This design was run with modified .lib files in place of the original ASAP7 PDK's. Gate delays, capacitances and power were changed (see the excerpt below), so these are not the results of the original ASAP7. The PDK's .lef, .gds and wire RC files are unchanged.

`src/rtl/safety_island_timer_unit.sv`:
```
// Core-local 32-bit timer with prescaler, compare and overflow interrupts.
// Single-cycle regbus slave; register state drives both interrupt lines.
module safety_island_timer_unit #(
    parameter int unsigned AddrWidth  = 32,
    parameter int unsigned DataWidth  = 32,
    parameter int unsigned PrescWidth = 8
) (
    input  logic                   clk_i,
    input  logic                   rst_i,
    input  logic                   reg_valid_i,
    input  logic                   reg_write_i,
    input  logic [AddrWidth-1:0]   reg_addr_i,
    input  logic [DataWidth-1:0]   reg_wdata_i,
    input  logic [DataWidth/8-1:0] reg_wstrb_i,
    output logic                   reg_ready_o,
    output logic [DataWidth-1:0]   reg_rdata_o,
    output logic                   reg_error_o,
    output logic                   irq_cmp_o,
    output logic                   irq_ovf_o
);

    localparam int unsigned NumBytes = DataWidth / 8;

    typedef logic [DataWidth-1:0]  word_t;
    typedef logic [PrescWidth-1:0] presc_t;

    function automatic word_t f_merge(
        input word_t               old_v,
        input word_t               new_v,
        input logic [NumBytes-1:0] strb
    );
        word_t res;
        res = old_v;
        for (int i = 0; i < NumBytes; i++) begin
            if (strb[i]) res[8*i +: 8] = new_v[8*i +: 8];
        end
        return res;
    endfunction

    logic   r_en;
    logic   r_auto;
    logic   r_cmp_ie;
    logic   r_ovf_ie;
    presc_t r_presc;
    presc_t r_psc;
    word_t  r_count;
    word_t  r_cmp;
    logic   r_cmp_p;
    logic   r_ovf_p;

    logic  w_in_range;
    logic  w_wr;
    logic  w_wr_ctrl;
    logic  w_wr_count;
    logic  w_wr_cmp;
    logic  w_wr_status;
    word_t w_ctrl_cur;
    word_t w_ctrl_wr;
    word_t w_cnt_nxt;
    logic  w_tick;
    logic  w_match;
    logic  w_set_cmp;
    logic  w_set_ovf;
    logic  w_clr_cmp;
    logic  w_clr_ovf;
    logic  w_unused;

    assign w_in_range  = (reg_addr_i[AddrWidth-1:4] == '0);
    assign w_wr        = reg_valid_i & reg_write_i & w_in_range;
    assign w_wr_ctrl   = w_wr & (reg_addr_i[3:2] == 2'd0);
    assign w_wr_count  = w_wr & (reg_addr_i[3:2] == 2'd1);
    assign w_wr_cmp    = w_wr & (reg_addr_i[3:2] == 2'd2);
    assign w_wr_status = w_wr & (reg_addr_i[3:2] == 2'd3);

    assign w_clr_cmp = w_wr_status & reg_wstrb_i[0] & reg_wdata_i[0];
    assign w_clr_ovf = w_wr_status & reg_wstrb_i[0] & reg_wdata_i[1];

    always_comb begin
        w_ctrl_cur                   = '0;
        w_ctrl_cur[0]                = r_en;
        w_ctrl_cur[1]                = r_auto;
        w_ctrl_cur[2]                = r_cmp_ie;
        w_ctrl_cur[3]                = r_ovf_ie;
        w_ctrl_cur[8 +: PrescWidth]  = r_presc;
    end

    assign w_ctrl_wr = f_merge(w_ctrl_cur, reg_wdata_i, reg_wstrb_i);
    assign w_unused  = ^{reg_addr_i[1:0], w_ctrl_wr[7:4],
                         w_ctrl_wr[DataWidth-1:8+PrescWidth]};

    assign w_tick  = r_en & (r_psc == r_presc);
    assign w_match = (r_count == r_cmp);

    // Auto-reload match takes priority over the wrap so it never flags overflow.
    always_comb begin
        w_cnt_nxt = r_count;
        w_set_cmp = 1'b0;
        w_set_ovf = 1'b0;
        if (w_tick) begin
            w_set_cmp = w_match;
            if (w_match && r_auto) begin
                w_cnt_nxt = '0;
            end else if (&r_count) begin
                w_cnt_nxt = '0;
                w_set_ovf = 1'b1;
            end else begin
                w_cnt_nxt = r_count + word_t'(1);
            end
        end
        if (w_wr_count) w_cnt_nxt = f_merge(r_count, reg_wdata_i, reg_wstrb_i);
    end

    always_ff @(posedge clk_i or posedge rst_i) begin
        if (rst_i) begin
            r_en     <= 1'b0;
            r_auto   <= 1'b0;
            r_cmp_ie <= 1'b0;
            r_ovf_ie <= 1'b0;
            r_presc  <= '0;
            r_psc    <= '0;
            r_count  <= '0;
            r_cmp    <= '1;
            r_cmp_p  <= 1'b0;
            r_ovf_p  <= 1'b0;
        end else begin
            if (w_wr_ctrl) begin
                r_en     <= w_ctrl_wr[0];
                r_auto   <= w_ctrl_wr[1];
                r_cmp_ie <= w_ctrl_wr[2];
                r_ovf_ie <= w_ctrl_wr[3];
                r_presc  <= w_ctrl_wr[8 +: PrescWidth];
            end
            // Free-running wrap when PRESC is lowered below the counter.
            if (!r_en || w_tick) r_psc <= '0;
            else                 r_psc <= r_psc + presc_t'(1);
            r_count <= w_cnt_nxt;
            if (w_wr_cmp) r_cmp <= f_merge(r_cmp, reg_wdata_i, reg_wstrb_i);
            r_cmp_p <= (r_cmp_p & ~w_clr_cmp) | w_set_cmp;
            r_ovf_p <= (r_ovf_p & ~w_clr_ovf) | w_set_ovf;
        end
    end

    always_comb begin
        reg_rdata_o = '0;
        if (reg_valid_i && w_in_range) begin
            case (reg_addr_i[3:2])
                2'd0:    reg_rdata_o = w_ctrl_cur;
                2'd1:    reg_rdata_o = r_count;
                2'd2:    reg_rdata_o = r_cmp;
                default: reg_rdata_o = word_t'({r_ovf_p, r_cmp_p});
            endcase
        end
    end

    assign reg_ready_o = reg_valid_i;
    assign reg_error_o = reg_valid_i & ~w_in_range;
    assign irq_cmp_o   = r_cmp_p & r_cmp_ie;
    assign irq_ovf_o   = r_ovf_p & r_ovf_ie;

endmodule
```
`config.mk`:
```
export PLATFORM = asap7
export DESIGN_NAME = safety_island_timer_unit
export DESIGN_NICKNAME = d
export VERILOG_FILES = /design/src/rtl/safety_island_timer_unit.sv
export SDC_FILE = /design/constraint.sdc
export NUM_CORES = 1
export LEC_CHECK = 0
export BC_NLDM_LIB_FILES = /design/modified/asap7sc7p5t_AO_RVT_FF_nldm_211120.lib /design/modified/asap7sc7p5t_INVBUF_RVT_FF_nldm_220122.lib /design/modified/asap7sc7p5t_OA_RVT_FF_nldm_211120.lib /design/modified/asap7sc7p5t_SIMPLE_RVT_FF_nldm_211120.lib /design/modified/asap7sc7p5t_SEQ_RVT_FF_nldm_220123.lib
export BUFFER_PORTS_ARGS = -buffer_cell BUFx4_ASAP7_75t_R
export CORE_MARGIN = 1.5
export CORE_UTILIZATION = 35
export CORNER = BC
export CTS_CLUSTER_DIAMETER = 5
export DETAILED_ROUTE_END_ITERATION = 8
export GPL_ROUTABILITY_DRIVEN = 0
export PLACE_DENSITY = 0.65
export SYNTH_ARGS = -nofsm -noshare
export SYNTH_HDL_FRONTEND = slang
export SYNTH_SLANG_ARGS = --single-unit
```
`constraint.sdc`:
```
# times in ps, capacitances in fF
create_clock -name clk_i -period 360 [get_ports clk_i]
set_clock_uncertainty 15 [all_clocks]
set_input_delay 54 -clock clk_i [delete_from_list [all_inputs] [get_ports clk_i]]
set_output_delay 54 -clock clk_i [all_outputs]
set_load 1 [all_outputs]
```
`asap7_excerpts/config.mk`:
```
# Excerpt of asap7/config.mk
# The design's config.mk overrides what is set with ?=.
export DONT_USE_CELLS          = *x1p*_ASAP7* *xp*_ASAP7*
export DONT_USE_CELLS          += SDF* ICG*
export MIN_ROUTING_LAYER       ?= M2
export MIN_CLK_ROUTING_LAYER   ?= M4
export MAX_ROUTING_LAYER       ?= M7
```
`asap7_excerpts/tech.lef`:
```
# Excerpt of asap7/lef/asap7_tech_1x_201209.lef
LAYER M1
  TYPE ROUTING ;
  DIRECTION VERTICAL ;
  PITCH 0.036 ;
  WIDTH 0.018 ;
END M1
LAYER M2
  TYPE ROUTING ;
  DIRECTION HORIZONTAL ;
  WIDTH 0.018 ;
  PITCH 0.045 0.036 ;
END M2
LAYER M3
  TYPE ROUTING ;
  DIRECTION VERTICAL ;
  PITCH 0.036 ;
  WIDTH 0.018 ;
END M3
LAYER M4
  TYPE ROUTING ;
  DIRECTION HORIZONTAL ;
  PITCH 0.048 ;
  WIDTH 0.024 ;
END M4
LAYER M5
  TYPE ROUTING ;
  DIRECTION VERTICAL ;
  PITCH 0.048 ;
  WIDTH 0.024 ;
END M5
LAYER M6
  TYPE ROUTING ;
  DIRECTION HORIZONTAL ;
  PITCH 0.064 ;
  WIDTH 0.032 ;
END M6
LAYER M7
  TYPE ROUTING ;
  DIRECTION VERTICAL ;
  PITCH 0.064 ;
  WIDTH 0.032 ;
  TYPE ROUTING ;
  DIRECTION VERTICAL ;
END M7
# Excerpt of asap7/lef/asap7sc7p5t_28_R_1x_220121a.lef
SITE asap7sc7p5t
  CLASS CORE ;
  SIZE 0.054 BY 0.270 ;
END asap7sc7p5t
```
`asap7_excerpts/setRC.tcl`:
```
# Excerpt of asap7/setRC.tcl
# Resistance in kohm and capacitance in fF, per um of wire. Final timing uses extracted values instead.
set_layer_rc -layer M2 -resistance 4.62311E-02 -capacitance 1.84542E-01
set_layer_rc -layer M3 -resistance 3.63251E-02 -capacitance 1.53955E-01
set_layer_rc -layer M4 -resistance 2.03083E-02 -capacitance 1.89434E-01
set_layer_rc -layer M5 -resistance 1.93005E-02 -capacitance 1.71593E-01
set_layer_rc -layer M6 -resistance 1.18619E-02 -capacitance 1.76146E-01
set_layer_rc -layer M7 -resistance 1.25311E-02 -capacitance 1.47030E-01
set_wire_rc -signal -resistance 3.23151E-02 -capacitance 1.73323E-01
set_wire_rc -clock -resistance 5.13971E-02 -capacitance 1.44549E-01
```
`asap7_excerpts/modified/cells.lib`:
```
/* modified .lib: these are not the original PDK's values */
/* An excerpt, not the whole library; the values are the modified ones that the flow read. It holds,
   for a selection of cell families, the type with the most total area after synthesis. Some cells
   of the worst setup path after layout are included. Some of that path's arcs have their delay
   table, with only the index points near the path's slews and loads. Further tables are examples,
   with their first few index points only. All files have the units and conditions of the first.
   Other cells, attributes and tables are omitted. */
/* /design/modified/asap7sc7p5t_AO_RVT_FF_nldm_211120.lib (modified) */
library (asap7sc7p5t_AO_RVT_FF_nldm_211120) {
  delay_model : table_lookup;
  capacitive_load_unit (1,ff);
  leakage_power_unit : "1pW";
  time_unit : "1ps";
  voltage_unit : "1V";
  nom_voltage : 0.77;
  lu_table_template (delay_template_7x7_x1) {
    variable_1 : input_net_transition;
    variable_2 : total_output_net_capacitance;
  }
  cell (AO32x1_ASAP7_75t_R) {
    area : 0.11664;
    leakage_power () {
      value : 51.0611;
    }
    pin (Y) {
      direction : output;
      function : "(A1 * A2 * A3) + (B1 * B2)";
      max_capacitance : 46.08;
      timing () {
        related_pin : "A1";
        timing_sense : positive_unate;
        timing_type : combinational;
        cell_rise (delay_template_7x7_x1) {
          index_1 ("5, 10, 20");
          index_2 ("0.72, 1.44");
          values ( \
            "15.6337, 18.1287", \
            "16.896, 19.3855", \
            "19.434, 21.9192" \
          );
        }
      }
    }
    pin (A1) {
      direction : input;
      capacitance : 0.628204;
    }
    pin (A2) {
      direction : input;
      capacitance : 0.530803;
    }
    pin (A3) {
      direction : input;
      capacitance : 0.584716;
    }
    pin (B1) {
      direction : input;
      capacitance : 0.549077;
    }
    pin (B2) {
      direction : input;
      capacitance : 0.500691;
    }
  }
}
/* /design/modified/asap7sc7p5t_INVBUF_RVT_FF_nldm_220122.lib (modified) */
library (asap7sc7p5t_INVBUF_RVT_FF_nldm_211120) {
  lu_table_template (delay_template_7x7_x1) {
    variable_1 : input_net_transition;
    variable_2 : total_output_net_capacitance;
  }
  cell (BUFx2_ASAP7_75t_R) {
    area : 0.0729;
    leakage_power () {
      value : 58.2757;
    }
    pin (Y) {
      direction : output;
      function : "A";
      max_capacitance : 92.16;
      timing () {
        related_pin : "A";
        timing_sense : positive_unate;
        timing_type : combinational;
        cell_rise (delay_template_7x7_x1) {
          index_1 ("5, 10");
          index_2 ("1.44, 2.88, 5.76");
          values ( \
            "7.57147, 8.93602, 11.3557", \
            "8.48125, 9.84232, 12.2634" \
          );
        }
      }
    }
    pin (A) {
      direction : input;
      capacitance : 0.450093;
    }
  }
  cell (INVx1_ASAP7_75t_R) {
    area : 0.04374;
    leakage_power () {
      value : 33.2685;
    }
    pin (Y) {
      direction : output;
      function : "!A";
      max_capacitance : 46.08;
      timing () {
        related_pin : "A";
        timing_sense : negative_unate;
        timing_type : combinational;
        cell_rise (delay_template_7x7_x1) {
          index_1 ("5, 10");
          index_2 ("0.72, 1.44");
          values ( \
            "4.11845, 5.68443", \
            "5.29046, 7.01793" \
          );
        }
      }
    }
    pin (A) {
      direction : input;
      capacitance : 0.608507;
    }
  }
}
/* /design/modified/asap7sc7p5t_OA_RVT_FF_nldm_211120.lib (modified) */
library (asap7sc7p5t_OA_RVT_FF_nldm_211120) {
  lu_table_template (delay_template_7x7_x1) {
    variable_1 : input_net_transition;
    variable_2 : total_output_net_capacitance;
  }
  power_lut_template (power_template_7x7_x1) {
    variable_1 : input_transition_time;
    variable_2 : total_output_net_capacitance;
  }
  cell (OA21x2_ASAP7_75t_R) {
    area : 0.10206;
    leakage_power () {
      value : 134.968;
    }
    pin (Y) {
      direction : output;
      function : "(A1 * B) + (A2 * B)";
      max_capacitance : 92.16;
      timing () {
        related_pin : "A1";
        timing_sense : positive_unate;
        timing_type : combinational;
        cell_rise (delay_template_7x7_x1) {
          index_1 ("5, 10");
          index_2 ("1.44, 2.88");
          values ( \
            "14.5177, 16.8666", \
            "15.8742, 18.2237" \
          );
        }
      }
      internal_power () {
        related_pin : "B";
        when : "(!A1 * A2)";
        rise_power (power_template_7x7_x1) {
          index_1 ("5, 10");
          index_2 ("1.44, 2.88");
          values ( \
            "0.274164, 0.286852", \
            "0.266714, 0.27856" \
          );
        }
      }
    }
    pin (A1) {
      direction : input;
      capacitance : 0.643091;
    }
    pin (A2) {
      direction : input;
      capacitance : 0.67443;
    }
    pin (B) {
      direction : input;
      capacitance : 0.661774;
    }
  }
  cell (OAI21x1_ASAP7_75t_R) {
    area : 0.11664;
    pin (Y) {
      direction : output;
      function : "(!A1 * !A2) + (!B)";
      max_capacitance : 46.08;
      timing () {
        related_pin : "A2";
        timing_sense : negative_unate;
        timing_type : combinational;
        cell_rise (delay_template_7x7_x1) {
          index_1 ("10, 20, 40");
          index_2 ("0.72, 1.44");
          values ( \
            "8.09318, 9.84538", \
            "9.77252, 11.774", \
            "12.208, 14.6521" \
          );
        }
      }
    }
    pin (A1) {
      direction : input;
      capacitance : 1.28878;
    }
    pin (A2) {
      direction : input;
      capacitance : 1.12208;
    }
    pin (B) {
      direction : input;
      capacitance : 1.43405;
    }
  }
}
/* /design/modified/asap7sc7p5t_SIMPLE_RVT_FF_nldm_211120.lib (modified) */
library (asap7sc7p5t_SIMPLE_RVT_FF_nldm_250407) {
  lu_table_template (delay_template_7x7) {
    variable_1 : input_net_transition;
    variable_2 : total_output_net_capacitance;
  }
  power_lut_template (power_template_7x7) {
    variable_1 : input_transition_time;
    variable_2 : total_output_net_capacitance;
  }
  cell (AND2x2_ASAP7_75t_R) {
    area : 0.08748;
    cell_leakage_power : 63.0588;
    leakage_power () {
      value : 63.0588;
    }
    pin (Y) {
      direction : output;
      function : "(A * B)";
      max_capacitance : 92.16;
    }
    pin (A) {
      direction : input;
      capacitance : 0.537251;
    }
    pin (B) {
      direction : input;
      capacitance : 0.54816;
    }
  }
  cell (AND4x1_ASAP7_75t_R) {
    area : 0.10206;
    pin (Y) {
      direction : output;
      function : "(A * B * C * D)";
      max_capacitance : 46.08;
      timing () {
        related_pin : "D";
        timing_sense : positive_unate;
        timing_type : combinational;
        cell_rise (delay_template_7x7) {
          index_1 ("5, 10, 20");
          index_2 ("0.72, 1.44");
          values ( \
            "14.4323, 16.3666", \
            "14.8322, 16.7647", \
            "15.5291, 17.4613" \
          );
        }
      }
    }
    pin (A) {
      direction : input;
      capacitance : 0.62471;
    }
    pin (B) {
      direction : input;
      capacitance : 0.583166;
    }
    pin (C) {
      direction : input;
      capacitance : 0.581505;
    }
    pin (D) {
      direction : input;
      capacitance : 0.598553;
    }
  }
  cell (NAND2x1_ASAP7_75t_R) {
    area : 0.08748;
    cell_leakage_power : 47.4648;
    leakage_power () {
      value : 47.4648;
    }
    pin (Y) {
      direction : output;
      function : "(!A) + (!B)";
      max_capacitance : 46.08;
      timing () {
        related_pin : "A";
        timing_sense : negative_unate;
        timing_type : combinational;
        cell_rise (delay_template_7x7) {
          index_1 ("5, 10");
          index_2 ("0.72, 1.44, 2.88");
          values ( \
            "4.73051, 5.95189, 8.32607", \
            "5.73033, 6.959, 9.34935" \
          );
        }
      }
      internal_power () {
        related_pin : "B";
        rise_power (power_template_7x7) {
          index_1 ("5, 10");
          index_2 ("0.72, 1.44");
          values ( \
            "0.282301, 0.308647", \
            "0.257475, 0.280333" \
          );
        }
      }
    }
    pin (A) {
      direction : input;
      capacitance : 0.971082;
    }
    pin (B) {
      direction : input;
      capacitance : 0.972495;
    }
  }
  cell (NOR2x1_ASAP7_75t_R) {
    area : 0.08748;
    cell_leakage_power : 35.3221;
    leakage_power () {
      value : 35.3221;
    }
    pin (Y) {
      direction : output;
      function : "(!A * !B)";
      max_capacitance : 46.08;
      timing () {
        related_pin : "A";
        timing_sense : negative_unate;
        timing_type : combinational;
        cell_rise (delay_template_7x7) {
          index_1 ("5, 10, 20");
          index_2 ("0.72, 1.44");
          values ( \
            "4.87375, 6.23068", \
            "5.74918, 7.14942", \
            "6.87701, 8.54648" \
          );
        }
      }
    }
    pin (A) {
      direction : input;
      capacitance : 1.01318;
    }
    pin (B) {
      direction : input;
      capacitance : 1.0269;
    }
  }
  cell (OR3x1_ASAP7_75t_R) {
    area : 0.08748;
    pin (Y) {
      direction : output;
      function : "(A) + (B) + (C)";
      max_capacitance : 46.08;
      timing () {
        related_pin : "A";
        timing_sense : positive_unate;
        timing_type : combinational;
        cell_fall (delay_template_7x7) {
          index_1 ("40, 80, 160");
          index_2 ("2.88, 5.76");
          values ( \
            "36.2254, 44.372", \
            "43.4691, 51.6482", \
            "54.7449, 63.0142" \
          );
        }
      }
    }
    pin (A) {
      direction : input;
      capacitance : 0.522956;
    }
    pin (B) {
      direction : input;
      capacitance : 0.49055;
    }
    pin (C) {
      direction : input;
      capacitance : 0.517014;
    }
  }
  cell (OR4x1_ASAP7_75t_R) {
    area : 0.10206;
    cell_leakage_power : 58.7295;
    leakage_power () {
      value : 58.7295;
    }
    pin (Y) {
      direction : output;
      function : "(A) + (B) + (C) + (D)";
      max_capacitance : 46.08;
    }
    pin (A) {
      direction : input;
      capacitance : 0.525544;
    }
    pin (B) {
      direction : input;
      capacitance : 0.490916;
    }
    pin (C) {
      direction : input;
      capacitance : 0.489867;
    }
    pin (D) {
      direction : input;
      capacitance : 0.504354;
    }
  }
  cell (OR5x1_ASAP7_75t_R) {
    area : 0.11664;
    pin (Y) {
      direction : output;
      function : "(A) + (B) + (C) + (D) + (E)";
      max_capacitance : 46.08;
      timing () {
        related_pin : "E";
        timing_sense : positive_unate;
        timing_type : combinational;
        cell_fall (delay_template_7x7) {
          index_1 ("20, 40, 80");
          index_2 ("0.72, 1.44, 2.88, 5.76, 11.52");
          values ( \
            "36.5022, 39.9254, 45.4932, 54.6535, 70.5653", \
            "39.0701, 42.5093, 48.0828, 57.2773, 73.1975", \
            "42.3212, 45.8678, 51.6086, 60.9339, 77.0485" \
          );
        }
      }
    }
    pin (A) {
      direction : input;
      capacitance : 0.453872;
    }
    pin (B) {
      direction : input;
      capacitance : 0.417982;
    }
    pin (C) {
      direction : input;
      capacitance : 0.416379;
    }
    pin (D) {
      direction : input;
      capacitance : 0.416704;
    }
    pin (E) {
      direction : input;
      capacitance : 0.449319;
    }
  }
  cell (TIEHIx1_ASAP7_75t_R) {
    area : 0.04374;
    cell_leakage_power : 1.04646;
    leakage_power () {
      value : 1.04646;
    }
    pin (H) {
      direction : output;
      function : "1";
    }
  }
  cell (XOR2x2_ASAP7_75t_R) {
    area : 0.16038;
    cell_leakage_power : 100.941;
    leakage_power () {
      value : 100.941;
    }
    pin (Y) {
      direction : output;
      function : "(A * !B) + (!A * B)";
      max_capacitance : 92.16;
      timing () {
        related_pin : "A";
        timing_sense : non_unate;
        timing_type : combinational;
        cell_rise (delay_template_7x7) {
          index_1 ("5, 10, 20");
          index_2 ("1.44, 2.88");
          values ( \
            "15.9602, 17.7464", \
            "16.974, 18.7631", \
            "18.7372, 20.5278" \
          );
        }
      }
    }
    pin (A) {
      direction : input;
      capacitance : 1.04562;
    }
    pin (B) {
      direction : input;
      capacitance : 1.13583;
    }
  }
}
/* /design/modified/asap7sc7p5t_SEQ_RVT_FF_nldm_220123.lib (modified) */
library (asap7sc7p5t_SEQ_RVT_FF_nldm_220123) {
  lu_table_template (delay_template_7x7) {
    variable_1 : input_net_transition;
    variable_2 : total_output_net_capacitance;
  }
  power_lut_template (passive_power_template_7x1) {
    variable_1 : input_transition_time;
  }
  cell (DFFASRHQNx1_ASAP7_75t_R) {
    area : 0.37908;
    leakage_power () {
      value : 181.137;
    }
    pin (QN) {
      direction : output;
      function : "IQN";
      max_capacitance : 46.08;
      timing () {
        related_pin : "CLK";
        timing_sense : non_unate;
        timing_type : rising_edge;
        cell_fall (delay_template_7x7) {
          index_1 ("10, 20, 40");
          index_2 ("5.76, 11.52");
          values ( \
            "55.0287, 69.7871", \
            "57.6935, 72.4494", \
            "61.6316, 76.3965" \
          );
        }
      }
    }
    pin (CLK) {
      direction : input;
      capacitance : 0.578625;
      internal_power () {
        when : "(!D * !RESETN * !SETN * !QN)";
        rise_power (passive_power_template_7x1) {
          index_1 ("5, 10, 20");
          values ( \
            "0.63555, 0.626354, 0.617447" \
          );
        }
      }
    }
    pin (D) {
      direction : input;
      capacitance : 0.716943;
    }
    pin (RESETN) {
      direction : input;
      capacitance : 0.923345;
    }
    pin (SETN) {
      direction : input;
      capacitance : 1.33913;
    }
    ff (IQN,IQNN) {
      clear : "!SETN";
      clocked_on : "CLK";
      next_state : "!D";
      preset : "!RESETN";
    }
  }
}
```
Results with the modified .lib:
* Use of the excerpt's cells after synthesis *
instances and area
  cell type                      count  area (um^2)
  DFFASRHQNx1                    86     32.601
  OA21x2                         56     5.715
  NAND2x1                        65     5.686
  XOR2x2                         34     5.453
  AND2x2                         60     5.249
  BUFx2                          72     5.249
  AO32x1                         29     3.383
  NOR2x1                         33     2.887
  OR4x1                          23     2.347
  OR3x1                          26     2.274
  OR5x1                          17     1.983
  INVx1                          45     1.968
  AND4x1                         11     1.123
  OAI21x1                        9      1.050
  TIEHIx1                        1      0.044
  types not in the excerpt (17)  152    18.050
  all cells                      719    95.062

* Worst setup path after layout, arc by arc *
Extracted parasitics: loads include the wires, and delays are computed at the effective capacitance, not at the whole load.

launch
  kind = register -> register
  launch clock arrival = 27.4 ps

arc by arc
  cell type    timing arc  transitions  input wire delay (ps)  input transition (ps)  fanout  load capacitance (fF)  arc delay (ps)  arrival at the output (ps)
  DFFASRHQNx1  CLK->QN     rise->fall   0.0                    12.3                   9       8.70                   62.6            89.9
  OR3x1        A->Y        fall->fall   1.4                    54.7                   6       5.14                   44.7            136.1
  OR5x1        E->Y        fall->fall   0.8                    35.2                   7       6.58                   58.3            195.1
  OR5x1        E->Y        fall->fall   1.0                    46.5                   1       1.25                   42.1            238.2
  OAI21x1      A2->Y       fall->rise   0.1                    15.9                   1       1.14                   10.2            248.5
  AND4x1       D->Y        rise->rise   0.1                    13.8                   1       0.70                   15.0            263.7
  OA21x2       A1->Y       rise->rise   0.1                    7.2                    1       0.84                   14.1            277.8

end of the path
  data arrival time = 277.9 ps
  data required time = 360.1 ps
  slack = 82.2 ps

Results with the modified .lib:
==> impl_metrics.yaml <==
outcome:
  outcome: "finished clean"
cts:
  post-cts-setup-buffer-count: 0
  cts_tree: "done"
  clockBufferDepth: 2
  clk_pin_slew_ps: 14
  cts-buffers-inserted: 9
  cts_sinks: 86
  cts_hold_buf: 0
  cts.repair.resized: 0
  h-tree-depth: 3
  clk_latency_ps: 29
  cts_root_buf: "BUFx4"
yosys:
  ys_ff_latch: 86
  yosysTopAreaCell: "DFFASRHQNx1"
  yosys-top-cells-area: "DFFASRHQNx1 (34%), OA21x2 (6.0%), NAND2x1 (6.0%)"
  syn_area_per_cell_um2: 0.1322
  ys.warnings.count: 1
  synth_cells: 719
  seq_area_frac_synth_pct: 34.29
  synthFlopType: "DFFASRHQNx1"
  yosys.cell_types.count: 32
  ys_async_sr_fraction_pct: 100.0
  synth_area_um2: 95.06
  synth_top_area_share_pct: 34.29
critical_path:
  required_ps: 360
  critPathLaunchType: "flip-flop"
  cp-end-kind: "flip-flop"
  path_max_fanout: 9
  crit_type: "flip-flop to flip-flop"
  critical_path_arrival_ps: 278
  worstReg2RegStart: "r_count[19]"
  crit_start: "r_count[19]"
route:
  detail_route.wl_per_cell_um: 2.448
  first_pass_iters: 4
  m2Wirelength_um: 934
  vias_per_cell: 7.642
  highest_layer: "M5"
  post-route-drc-count: 0
  ant_nets: 0
  route.m4.wl_um: 222
  drt_iter0_drc: 258
  wl_m3_um: 1162
  num_vias: 7550
  wirelength_um: 2419
global_route:
  grt_overflow: 0
  grt_usage_pct: 7.572
  grt_pass1_wl_um: 3727
  grt_pass1_vias: 6715
  grt_max_degree: 36
finish:
  fillCellCount: 1422
  antennaDiodeCount: 0
  fin_nets: 935
  syn_to_final_growth_pct: 16.20
  multiInputGateArea_um2: 54.94
  seq_area_um2: 32.60
  drive_gt1_share_pct: 36.64
min_path:
  min_from: "reg_wdata_i[27]"
  min_path_type: "primary input to flip-flop"
sta:
  whs_ps: 21.97
  fin_crit_ps: 277.8
  worst_pin_slew_ps: 94.76
  fin_crit_sh_pct: 77.17
  max_slew_margin_pct: 70.39
  fin_setup_tns_ps: 0
  hold_violations: 0
  drv_slew: 0
  setup_viol: 0
  clock.fmax_mhz: 3600
  rsz0062_at_grt: "no"
floorplan:
  rows: 60
  core_um2: 265.9
  io_pins: 108
  dieHeight_um: 19.48
  die_x_um: 19.48
  initial_utilization_pct: 35.75
  die_area_um2: 379.5
pwr:
  cellLeakagePower_uw: 0.05444
  vdd_drop_max_v: 0.002061
  powerDensity_nw_per_um2: 7532
flow_run:
  drv_cap: 0
place:
  portBuffers: 105
  dp_hpwl_um: 1852
## sequential cells by signal, summed over array words and instances, names as in the netlist
name	cells
r_en	1
r_psc	8
r_ovf_p	1
r_cmp	32
r_cmp_p	1
r_ovf_ie	1
r_presc	8
r_auto	1
r_count	32
r_cmp_ie	1
## layout make-up
cell class	instances	area share (%)
Clock buffer	9	0.8316
Sequential cell	86	29.51
Inverter	45	1.795
Tie cell	86	3.405
Tap cell	120	3.168
Multi-Input combinational cell	512	49.74
Timing Repair Buffer	123	11.13
Clock inverter	7	0.4224
## synthesized netlist by cell type (5+ instances only)
library cell / instances
AND2x2: 60
AND3x1: 15
AND4x1: 11
AND5x1: 9
AO21x1: 31
AO221x1: 5
AO22x1: 16
AO32x1: 29
BUFx2: 72
DFFASRHQNx1: 86
INVx1: 45
NAND2x1: 65
NOR2x1: 33
OA211x2: 11
OA21x2: 56
OAI21x1: 9
OAI22x1: 31
OR2x2: 9
OR3x1: 26
OR4x1: 23
OR5x1: 17
XNOR2x2: 8
XOR2x2: 34
## per-stage QoR
step                      cell area (µm²)  util (%)  power [µW]  instances  setup slack [ps]
after global placement              109.1     41.01       602.6        972             69.12
after global routing                110.5     41.54       846.5        988             78.66
final                               110.5     41.54       832.0        988             82.20
after CTS                           110.5     41.54       832.4        988             85.27
after detailed placement            109.1     41.01       602.6        972             69.53
after floorplan                     98.78         -       558.1        804             53.21
## placed cells by master, fill, tap and decap left out, drive strengths merged
cell type  count
AND2          60
AND3          15
AND4          11
AND5           9
AO21          32
AO22          16
AO221          5
AO32          29
AOI21          3
AOI211         1
AOI22          3
BUF          132
DFFASRHQN     86
INV           52
NAND2         65
NAND3          2
NOR2          33
NOR3           3
OA21          56
OA211         11
OA22           1
OAI21          9
OAI22         31
OR2            9
OR3           26
OR4           23
OR5           17
TIEHI         86
XNOR2          8
XOR2          34
## worst paths after layout
check / end / slack [ps] / cells past startpoint
setup / recovery: r_count[29] / 82 / 6
hold / removal: r_cmp[27] / 22 / 2
setup reg to reg: r_count[29] / 82 / 6
hold reg to reg: r_psc[6] / 29 / 2
max in group asynchronous: r_cmp[4] / 228 / 3
min in group asynchronous: r_count[13] / 22 / 2
## logic make-up (layout without fill, tap and decap cells)
kind of cell	count (synthesis)	in the layout	share of synthesized area (%)
AO/OA/AOI/OAI	197	197	23.88
XOR/XNOR	42	42	7.086
buffers and inverters	120	184	7.868
flip-flops	86	86	34.29
other	1	86	0.04601
AND/OR/NAND/NOR	273	273	26.83
## where the power goes
part / switching [µW] / internal [µW]
logic: 43.6 / 43.9
clock network: 142 / 99.8
registers: 0.00650 / 503
total: 185 / 647
## layer usage
metal | vias up | global-route usage (%)
M6 | 0 | 0
M3 | 491 | 14.82
M1 | 2761 | -
M2 | 4200 | 18.11
M5 | 0 | 2.548
M4 | 98 | 1.496
M7 | - | 0
## critical path, stage by stage, from the launching register on
cell and delay [ps]:
DFFASRHQNx1 63, OR3x1 45, OR5x1 58, OR5x1 42, OAI21x1 10, AND4x1 15
OA21x2 14
Note: power is estimated with default switching activity, not from simulation.
